File: src/rtl/prog_feeder.sv
// prog_feeder: instruction sequencer in front of the 9-bit bus processor.
// Fetches program words from a synchronous-read memory, issues each one on
// DIN with a single-cycle Run pulse, supplies the mvi immediate on the next
// cycle, and waits for Done before fetching again. Opcodes 100-111 halt.
//
// Ports
//   Clock    rising-edge clock
//   Reset    asynchronous, active-high reset
//   Start    begin execution at address 0 (IDLE or HALTED only)
//   Done     processor Done (combinational from the processor)
//   MemData  program memory read data, valid the cycle after MemAddr
//   MemAddr  program memory address (combinational)
//   DIN      processor DIN (combinational, zero outside ISSUE/IMM)
//   Run      processor Run, high only in the ISSUE cycle of a real opcode
//   PC       address of the current instruction
//   Busy     high in FETCH, ISSUE, IMM and WAIT
//   Halted   HALT opcode reached
//   Error    sticky Done timeout flag; only Reset clears it
module prog_feeder #(
  parameter int unsigned ADDR_W  = 5,
  parameter int unsigned TIMEOUT = 3
) (
  input  logic              Clock,
  input  logic              Reset,
  input  logic              Start,
  input  logic              Done,
  input  logic [8:0]        MemData,
  output logic [ADDR_W-1:0] MemAddr,
  output logic [8:0]        DIN,
  output logic              Run,
  output logic [ADDR_W-1:0] PC,
  output logic              Busy,
  output logic              Halted,
  output logic              Error
);

  // Counts Done-less IMM/WAIT cycles from 0 up to TIMEOUT-1.
  localparam int unsigned CNT_W = (TIMEOUT < 2) ? 1 : $clog2(TIMEOUT);

  localparam logic [2:0] OP_MVI = 3'b001;

  typedef enum logic [2:0] {
    S_IDLE,
    S_FETCH,
    S_ISSUE,
    S_IMM,
    S_WAIT,
    S_HALTED,
    S_ERROR
  } state_t;

  state_t            state_q, state_d;
  logic [ADDR_W-1:0] pc_q, pc_d;
  logic [CNT_W-1:0]  cnt_q, cnt_d;
  logic              run_q;
  logic              busy_q;
  logic              halted_q;
  logic              error_q;

  logic [2:0]        opcode;
  logic              halt_op;
  logic              timed_out;

  assign opcode    = MemData[8:6];
  assign halt_op   = MemData[8];
  assign timed_out = (cnt_q == CNT_W'(TIMEOUT - 1));

  // State, PC, timeout counter and registered status flags.
  always_ff @(posedge Clock or posedge Reset) begin
    if (Reset) begin
      state_q  <= S_IDLE;
      pc_q     <= '0;
      cnt_q    <= '0;
      run_q    <= 1'b0;
      busy_q   <= 1'b0;
      halted_q <= 1'b0;
      error_q  <= 1'b0;
    end else begin
      state_q  <= state_d;
      pc_q     <= pc_d;
      cnt_q    <= cnt_d;
      run_q    <= (state_d == S_ISSUE);
      busy_q   <= (state_d == S_FETCH) || (state_d == S_ISSUE) ||
                  (state_d == S_IMM)   || (state_d == S_WAIT);
      halted_q <= (state_d == S_HALTED);
      error_q  <= (state_d == S_ERROR);
    end
  end

  // Next-state, PC and timeout counter.
  always_comb begin
    state_d = state_q;
    pc_d    = pc_q;
    cnt_d   = cnt_q;
    case (state_q)
      S_IDLE, S_HALTED: begin
        if (Start) begin
          pc_d    = '0;
          state_d = S_FETCH;
        end
      end
      S_FETCH: state_d = S_ISSUE;
      S_ISSUE: begin
        cnt_d = '0;
        if (halt_op)               state_d = S_HALTED;
        else if (opcode == OP_MVI) state_d = S_IMM;
        else                       state_d = S_WAIT;
      end
      S_IMM, S_WAIT: begin
        if (Done) begin
          pc_d    = (state_q == S_IMM) ? pc_q + ADDR_W'(2) : pc_q + ADDR_W'(1);
          state_d = S_FETCH;
        end else if (timed_out) begin
          state_d = S_ERROR;
        end else begin
          cnt_d = cnt_q + CNT_W'(1);
        end
      end
      S_ERROR: state_d = S_ERROR;
      default: state_d = S_IDLE;
    endcase
  end

  // The opcode only arrives during ISSUE, so a HALT masks the registered pulse.
  assign Run     = run_q & ~halt_op;
  // In ISSUE the memory is already reading the mvi immediate at PC+1.
  assign MemAddr = (state_q == S_ISSUE) ? pc_q + ADDR_W'(1) : pc_q;
  assign DIN     = ((state_q == S_ISSUE) || (state_q == S_IMM)) ? MemData : 9'b0;
  assign PC      = pc_q;
  assign Busy    = busy_q;
  assign Halted  = halted_q;
  assign Error   = error_q;

endmodule

File: config.mk
export PLATFORM = ihp-sg13g2
export DESIGN_NAME = prog_feeder
export DESIGN_NICKNAME = d
export VERILOG_FILES = /design/src/rtl/prog_feeder.sv
export SDC_FILE = /design/constraint.sdc
export NUM_CORES = 1
export LEC_CHECK = 0
export ABC_AREA = 1
export BUFFER_PORTS_ARGS = -buffer_cell sg13g2_buf_2
export CAP_MARGIN = 5
export CORE_AREA = 25 25 88 91
export CTS_CLUSTER_SIZE = 4
export DETAILED_ROUTE_END_ITERATION = 16
export DIE_AREA = 0 0 113 116
export PLACE_DENSITY_LB_ADDON = 0.08
export SYNTH_ARGS = -nofsm -noshare
export SYNTH_HDL_FRONTEND = slang
export SYNTH_SLANG_ARGS = --single-unit
export TNS_END_PERCENT = 5
File: constraint.sdc
create_clock -name Clock -period 1.5 [get_ports Clock]
set_input_delay 0.45 -clock Clock [delete_from_list [all_inputs] [get_ports Clock]]
set_output_delay 0.45 -clock Clock [all_outputs]
set_load 0.02 [all_outputs]
# --- Yosys cells after proc, flatten, opt, wreduce, memory -nomap -nowiden ---
# Index checks and enable logic that the tools add are counted.
totals:
  inputBits: 13
  elab_cells: 56
  register_bits: 14
  output_inout_bits: 23
op_classes:
  bitwise: 2
  reduce_logical: 11
  eq_ne: 18
  mux: 15
  n_addsub: 3
op_table:
  columns: ["operator", "n"]
  rows:
  - ["$mux 5", 4]
  - ["$eq 3x3->1 const B", 6]
  - ["$mux 3", 5]
  - ["$pmux 3 s5", 1]
  - ["$eq 3x2->1 const B", 4]
  - ["$pmux 5 s2", 1]
  - ["$eq 3x1->1 const B", 3]
  - ["$mux 9", 1]
  - ["$ne 2x2->1 const B", 4]
  - ["$reduce_and 3->1", 2]
  - ["$add 5x1->5 const B", 1]
  - ["$add 5x2->5 const B", 1]
  - ["$logic_or 1x1->1", 4]
  - ["$mux 2", 2]
  - ["$pmux 2 s2", 1]
  - ["$reduce_bool 2->1", 2]
  - ["$reduce_or 2->1", 2]
  - ["$logic_not 3->1", 1]
  - ["$add 2x1->2 const B", 1]
  - ["$eq 2x2->1 const B", 1]
  - ["$and 1x1->1", 1]
  - ["$not 1->1", 1]

# --- Depth between registers and ports, before layout ---
# Gate-level depths: netlist (run 1).
logic_depth:
  word_depth: 8
  mapped_depth: 9
  ltp_nobuf: 9

# --- Least setup slack after synthesis (run 1) ---
# OpenSTA, ideal clock, no wires.
synth_path:
  kind: "reg-to-output"
  start: "register state_q[2]"
  end: "output MemAddr[2]"
  path_stages_with_launch: 8
  arrival_ns: 0.851
  required_time_ns: 1.050
  path_slack_ns: 0.199
  path_buffers: 0
  path_cell_list: "dfrbpq_1 -> inv_4 -> nand2_2 -> nor2_2 -> inv_2 -> nor2_2 -> nand2_1 -> xnor2_1"
synth_via:
  elab_chain_cells: 2
synth_lines:
  columns: ["element", "line_no", "text"]
  rows:
  - ["start, declared", "52", "state_t state_q, state_d;"]
  - ["start signal, assigned", "79", "state_q <= state_d;"]
  - ["$eq 3x2->1", "127", "assign MemAddr = (state_q == S_ISSUE) ? pc_q + ADDR_W'(1) : pc_q;"]
  - ["$mux 5", "127", null]
  - ["end, declared", "28", "output logic [ADDR_W-1:0] MemAddr,"]
# No other way between the ends.

# --- Final worst setup path (run 1) ---
layout_path:
  start: "register state_q[2]"
  end: "output MemAddr[4]"
# Same word-level chain as after synthesis.

==> run summary, run 1 <==
starting DRC count in detailed routing -> 90
Filler cells -> 245
worst slew pin tran -> 180 ps
post-layout net count -> 183
Finished Layout Cells -> 168
Hold Path Class -> flip-flop to flip-flop
post-DR wirelength/cell -> 21.7 µm
DRT Pass-1 Iters -> 4
status -> finished, final reports clean
DRC viols -> 0
CP Max Fanout -> 5
Final Cycle Share -> 0.981
sequential-to-total area share from yosys stat -> 0.433
clk_skew -> 1.29 ps
largest net degree at the start of global routing -> 9
worst path cell trace -> inv_4 -> nand2_2 -> nor2_2 -> inv_2 -> nor2_2 -> buf_1 -> nand2_1 -> o21ai_1 -> buf_2
CTS Root Cell -> buf_2
maximum vdd drop -> 4.94 mV
Metal4 routed WL -> 86 µm
row count -> 17
CP dominant cell by count -> nor2_2
CP max-delay cell -> dfrbpq_2
CTS buffer count -> 3
Hold Fails Final Rpt -> 0
max-fanout violation count -> 0
CP Data Arrival Time -> 1020 ps
cell count of the worst hold path -> 2
drt total wl -> 3640 µm
Core ar. -> 4010 µm²
Crit path buffers/inverters -> 4
CTS Hold Bufs -> 0
Die W -> 113 µm
Initial Utilization -> 0.395
port bufs -> 35
first-pass GRT wire length -> 5490 µm
Max Root-Sink Buffers -> 2
fmax -> 0.679 GHz
synthesized area -> 1590 µm²
CTS tree -> done
WP data required -> 1050 ps
Syn Nets -> 132
Critical Path End Type -> output pin
number of global-route vias before repair -> 858
GRT Residual Overflow -> 0
Syn Area/Cell -> 13.3 µm²
Ports -> 36
Crit path largest cell delay -> 220 ps
most area-consuming cells after synthesis -> dfrbpq_1, nand2_1, nand2_2, inv_1, nand3_1
antenna diode count -> 0
Levels on crit path -> 9
Sink Count -> 14
HPWL after DPL -> 3010 µm
Die Area -> 13100 µm²
Yosys top cell by area -> dfrbpq_1
Reg2Reg Depth -> 6
Synth Register Bits -> 14
Post-Synthesis Cells -> 119
share of the synthesized area in the top cell type -> 0.433
final setup fails -> 0
routed via count -> 897
Metal3 routed WL -> 1200 µm
max cap viols -> 0
via/cell ratio -> 5.34
Post-DRT Antenna Nets -> 0
worst rel slew slack -> 0.928
Seq. cell area -> 689 µm²
Final Total Pwr -> 1.71 mW
CP Launch Type -> flip-flop
number of H-tree levels -> 1
Worst Setup Slack, final -> 27.8 ps
Clock Latency Late Sink -> 170 ps
warnings from Yosys -> 1
setup slack at placement -> 149 ps
antenna violations before repair -> 0
hold_ws -> 320 ps
Die Span Y -> 116 µm
placed instance count -> 156
CP delay by family, top -> buffers and inverters
synth unique cells -> 20
Slew Viols, Final -> 0
RSZ-0062 raised after global routing -> true
area of the multi-input gates -> 793 µm²
tapcell count -> 0
Layout area overhead -> 27.1%
Metal2 WL -> 2350 µm
critical path type -> flip-flop to output pin
Lkg Pwr -> 134 nW
power per cell area -> 847 nW/µm²
gpl congestion -> 0.490
Final Critical Period -> 1470 ps
ratio of cells with drive above 1 in the final layout -> 0.327
CTS clk-pin slew, worst paths -> 80 ps
Total GRT Usage -> 0.0384
[registers in the layout, summed over array words and instances (netlist names)]
register / count
Busy: 1
Error: 1
Halted: 1
PC: 5
state_q: 3
run_q: 1
cnt_q: 2
[Yosys cell counts]
| cell type | count |
|---|---|
| inv_4 | 1 |
| inv_1 | 15 |
| inv_2 | 2 |
| o21ai_1 | 9 |
| nor2b_1 | 9 |
| a22oi_1 | 3 |
| xnor2_1 | 5 |
| dfrbpq_1 | 14 |
| nor2_2 | 2 |
| nand3_1 | 9 |
| nand2_1 | 24 |
| nand4_1 | 1 |
| nand2_2 | 8 |
| and2_1 | 1 |
| a21oi_1 | 3 |
| nor3_1 | 2 |
| nor2b_2 | 1 |
| nor4_1 | 1 |
| nor2_1 | 6 |
| nand2b_1 | 3 |
[metrics by stage]
stage / TNS, ps / util / cell area [µm²]
after global routing: -172 / 0.503 / 2020
final: 0 / 0.503 / 2020
after global placement: 0 / 0.479 / 1920
after CTS: 0 / 0.490 / 1970
after floorplan: 0 / - / 1590
after detailed placement: 0 / 0.479 / 1920
[cell families (layout without fill, tap and decap cells)]
family / count (synthesis) / after routing / synth area share
buffers and inverters: 18 / 67 / 0.0675
XOR/XNOR: 5 / 5 / 0.0458
AO/OA/AOI/OAI: 15 / 15 / 0.0892
flip-flops: 14 / 14 / 0.433
AND/OR/NAND/NOR: 67 / 67 / 0.365
[routing by layer]
metal,track usage,share of wire
Metal2,0.111,0.65
Metal4,0,0.024
Metal3,0.0487,0.33
Metal5,0,0
[area by class of cell]
class                      instances  area share
multi-input combinational         87       0.393
clock buffer                       3      0.0135
sequential                        14       0.342
inverter                          18      0.0531
timing repair buffer              46       0.198
[what timing repair did]
action                     in CTS  in global routing
pin swaps                       1                  1
setup buffers                   2                  7
resized for setup               2                  0
setup endpoints to repair       4                  4
cloned                          0                  0
[worst paths after layout]
check | startpoint | to | slack [ps]
worst max-delay path | state_q[2] | MemAddr[4] | 30
worst min-delay path | cnt_q[0] | cnt_q[1] | 320
worst max register to register | state_q[0] | Busy | 410
worst min register to register | cnt_q[0] | cnt_q[1] | 320
max in group asynchronous | Reset | PC[4] | 680
min in group asynchronous | Reset | state_q[1] | 610
[where the power goes]
group          internal [mW]  switching, mW  total, mW
Sequential             0.706         0.0559      0.762
Combinational          0.308          0.522      0.830
Clock                 0.0405         0.0757      0.116
Total                   1.05          0.654       1.71
[worst register-to-register path, stage by stage, from the launching register on]
cell	delay, ps
dfrbpq_1	270
nand3_1	190
nand2_2	150
nand3_1	110
nand2_1	110
nand3_1	110
nand2_1	40
[placed cells by master (no fill, tap or decap), drive strengths merged]
cell type  instances
nand3              9
nor2               8
o21ai              9
nor4               1
and2               1
nor3               2
inv               18
xnor2              5
a22oi              3
nand2b             3
nand4              1
nor2b             10
dfrbpq            14
a21oi              3
nand2             32
buf               49
No activity file was read; power rests on OpenSTA's default activity.
==> run 2: changes to the inputs <==
--- a/config.mk
+++ b/config.mk
@@ -12,7 +12,7 @@
 export CTS_CLUSTER_SIZE = 4
 export DETAILED_ROUTE_END_ITERATION = 16
 export DIE_AREA = 0 0 113 116
-export PLACE_DENSITY_LB_ADDON = 0.08
+export PLACE_DENSITY_LB_ADDON = 0.12
 export SYNTH_ARGS = -nofsm -noshare
 export SYNTH_HDL_FRONTEND = slang
 export SYNTH_SLANG_ARGS = --single-unit
==> run 2 against run 1 <==
Net effect:
- sequential power grew 0.7%
- global-route usage down 0.13 points
- combinational power about the same
- critical path depth is 1 lower
- final cell count rose by 0.60%
- first-iteration DRC count down 20%
- via count fell by 4.0%
- die area unchanged
- setup slack worse by 11 ps
- critical endpoint is now MemAddr[2]
==> run summary, run 2 (synthesized netlist as in run 1, its figures left out) <==
Layout area overhead -> 27.8% (was 27.1%)
hold_ws -> 309 ps (was 320 ps)
DRC viols -> 0 (unchanged)
CP Max Fanout -> 6 (was 5)
ratio of cells with drive above 1 in the final layout -> 0.331 (was 0.327)
area of the multi-input gates -> 797 µm² (was 793 µm²)
Total GRT Usage -> 0.0371 (was 0.0384)
number of H-tree levels -> 1 (unchanged)
antenna diode count -> 0 (unchanged)
status -> finished, final reports clean (unchanged)
Max Root-Sink Buffers -> 2 (unchanged)
RSZ-0062 raised after global routing -> true (unchanged)
tapcell count -> 0 (unchanged)
worst slew pin tran -> 174 ps (was 180 ps)
Seq. cell area -> 689 µm² (unchanged)
maximum vdd drop -> 6.37 mV (was 4.94 mV)
CTS clk-pin slew, worst paths -> 80 ps (about the same)
Worst Setup Slack, final -> 17.1 ps (was 27.8 ps)
Clock Latency Late Sink -> 180 ps (was 170 ps)
CTS tree -> done (unchanged)
HPWL after DPL -> 2980 µm (was 3010 µm)
placed instance count -> 156 (unchanged)
number of global-route vias before repair -> 826 (was 858)
power per cell area -> 846 nW/µm² (was 847 nW/µm²)
Filler cells -> 268 (was 245)
Critical Path End Type -> output pin (unchanged)
antenna violations before repair -> 0 (unchanged)
routed via count -> 861 (was 897)
most frequent cells in the layout -> buf_2, nand2_1, inv_1 (unchanged)
commonest non-fill, non-tap cell in the layout -> buf_2 (unchanged)
Post-DRT Antenna Nets -> 0 (unchanged)
CTS Root Cell -> buf_2 (unchanged)
largest net degree at the start of global routing -> 9 (unchanged)
drt total wl -> 3640 µm (about the same)
Core ar. -> 4010 µm² (unchanged)
Final Total Pwr -> 1.71 mW (about the same)
Die Span Y -> 116 µm (unchanged)
Hold Path Class -> flip-flop to flip-flop (unchanged)
clk_skew -> 7.15 ps (was 1.29 ps)
first-pass GRT wire length -> 5310 µm (was 5490 µm)
critical path type -> flip-flop to output pin (unchanged)
row count -> 17 (unchanged)
Slew Viols, Final -> 0 (unchanged)
max cap viols -> 0 (unchanged)
Finished Layout Cells -> 169 (was 168)
port bufs -> 35 (unchanged)
post-layout net count -> 184 (was 183)
Initial Utilization -> 0.395 (unchanged)
gpl congestion -> 0.487 (was 0.490)
Ports -> 36 (unchanged)
DRT Pass-1 Iters -> 4 (unchanged)
CP Data Arrival Time -> 1030 ps (was 1020 ps)
setup slack at placement -> 150 ps (was 149 ps)
WP data required -> 1050 ps (about the same)
starting DRC count in detailed routing -> 72 (was 90)
post-DR wirelength/cell -> 21.6 µm (was 21.7 µm)
Die Area -> 13100 µm² (unchanged)
Die W -> 113 µm (unchanged)
via/cell ratio -> 5.09 (was 5.34)
GRT Residual Overflow -> 0 (unchanged)
CP Launch Type -> flip-flop (unchanged)
Final Cycle Share -> 0.989 (was 0.981)
Lkg Pwr -> 128 nW (was 134 nW)
flip-flop count of the largest register after layout -> 5 (unchanged)
CTS buffer count -> 3 (unchanged)
max-fanout violation count -> 0 (unchanged)
Hold Fails Final Rpt -> 0 (unchanged)
Final Critical Period -> 1480 ps (was 1470 ps)
final setup fails -> 0 (unchanged)
Post-DP Area -> 1920 µm² (unchanged)
worst rel slew slack -> 0.930 (was 0.928)
fmax -> 0.674 GHz (was 0.679 GHz)
Sink Count -> 14 (unchanged)
design area -> 2030 µm² (was 2020 µm²)
[run 2: critical path, stage by stage (launching register included)]
cell      delay (ps)
dfrbpq_2         220
inv_4             30
nand2_2           60
nor2_2           100
inv_2             50
nor2_2           130
nand2_2           80
xnor2_1           90
buf_2            110
[run 2: through the flow]
stage,util,setup TNS (ps)
2_1_floorplan,-,0
3_3_place_gp,0.479,0
3_5_place_dp,0.479,0
4_1_cts,0.492,0
5_1_grt,0.505,-258
6_report,0.505,0
[run 2: cell type report]
type,count,share of cell area
multi-input cells,87,0.393
flip-flops and latches,14,0.340
repair buffers,47,0.201
inverters,18,0.0528
clock buffers,3,0.0134
[run 2: power by group]
group          switching, mW  total [mW]  internal [mW]
Clock                 0.0742       0.115         0.0404
Combinational          0.520       0.833          0.313
Sequential            0.0609       0.767          0.706
[run 2: final timing paths]
check / from / to / slack, ps / cells past startpoint
worst max-delay path: state_q[2] / MemAddr[2] / 20 / 8
worst min-delay path: cnt_q[0] / cnt_q[1] / 310 / 2
worst max register to register: state_q[0] / PC[3] / 410 / 6
worst min register to register: cnt_q[0] / cnt_q[1] / 310 / 2
max in group asynchronous: Reset / Busy / 670 / 3
min in group asynchronous: Reset / state_q[1] / 610 / 2
[run 2: timing repair]
item / CTS / global route
pin swaps: 1 / 3
endpoints found under the setup margin: 4 / 4
setup buffers: 3 / 7
hold buffers: 0 / 0
resized for setup: 2 / 1
[run 2: metal layers]
layer	up-vias	routed length (µm)	track usage
Metal5	-	0	0
Metal4	0	32	0
Metal3	6	1250	0.0498
Metal2	366	2360	0.104
Metal1	489	-	-
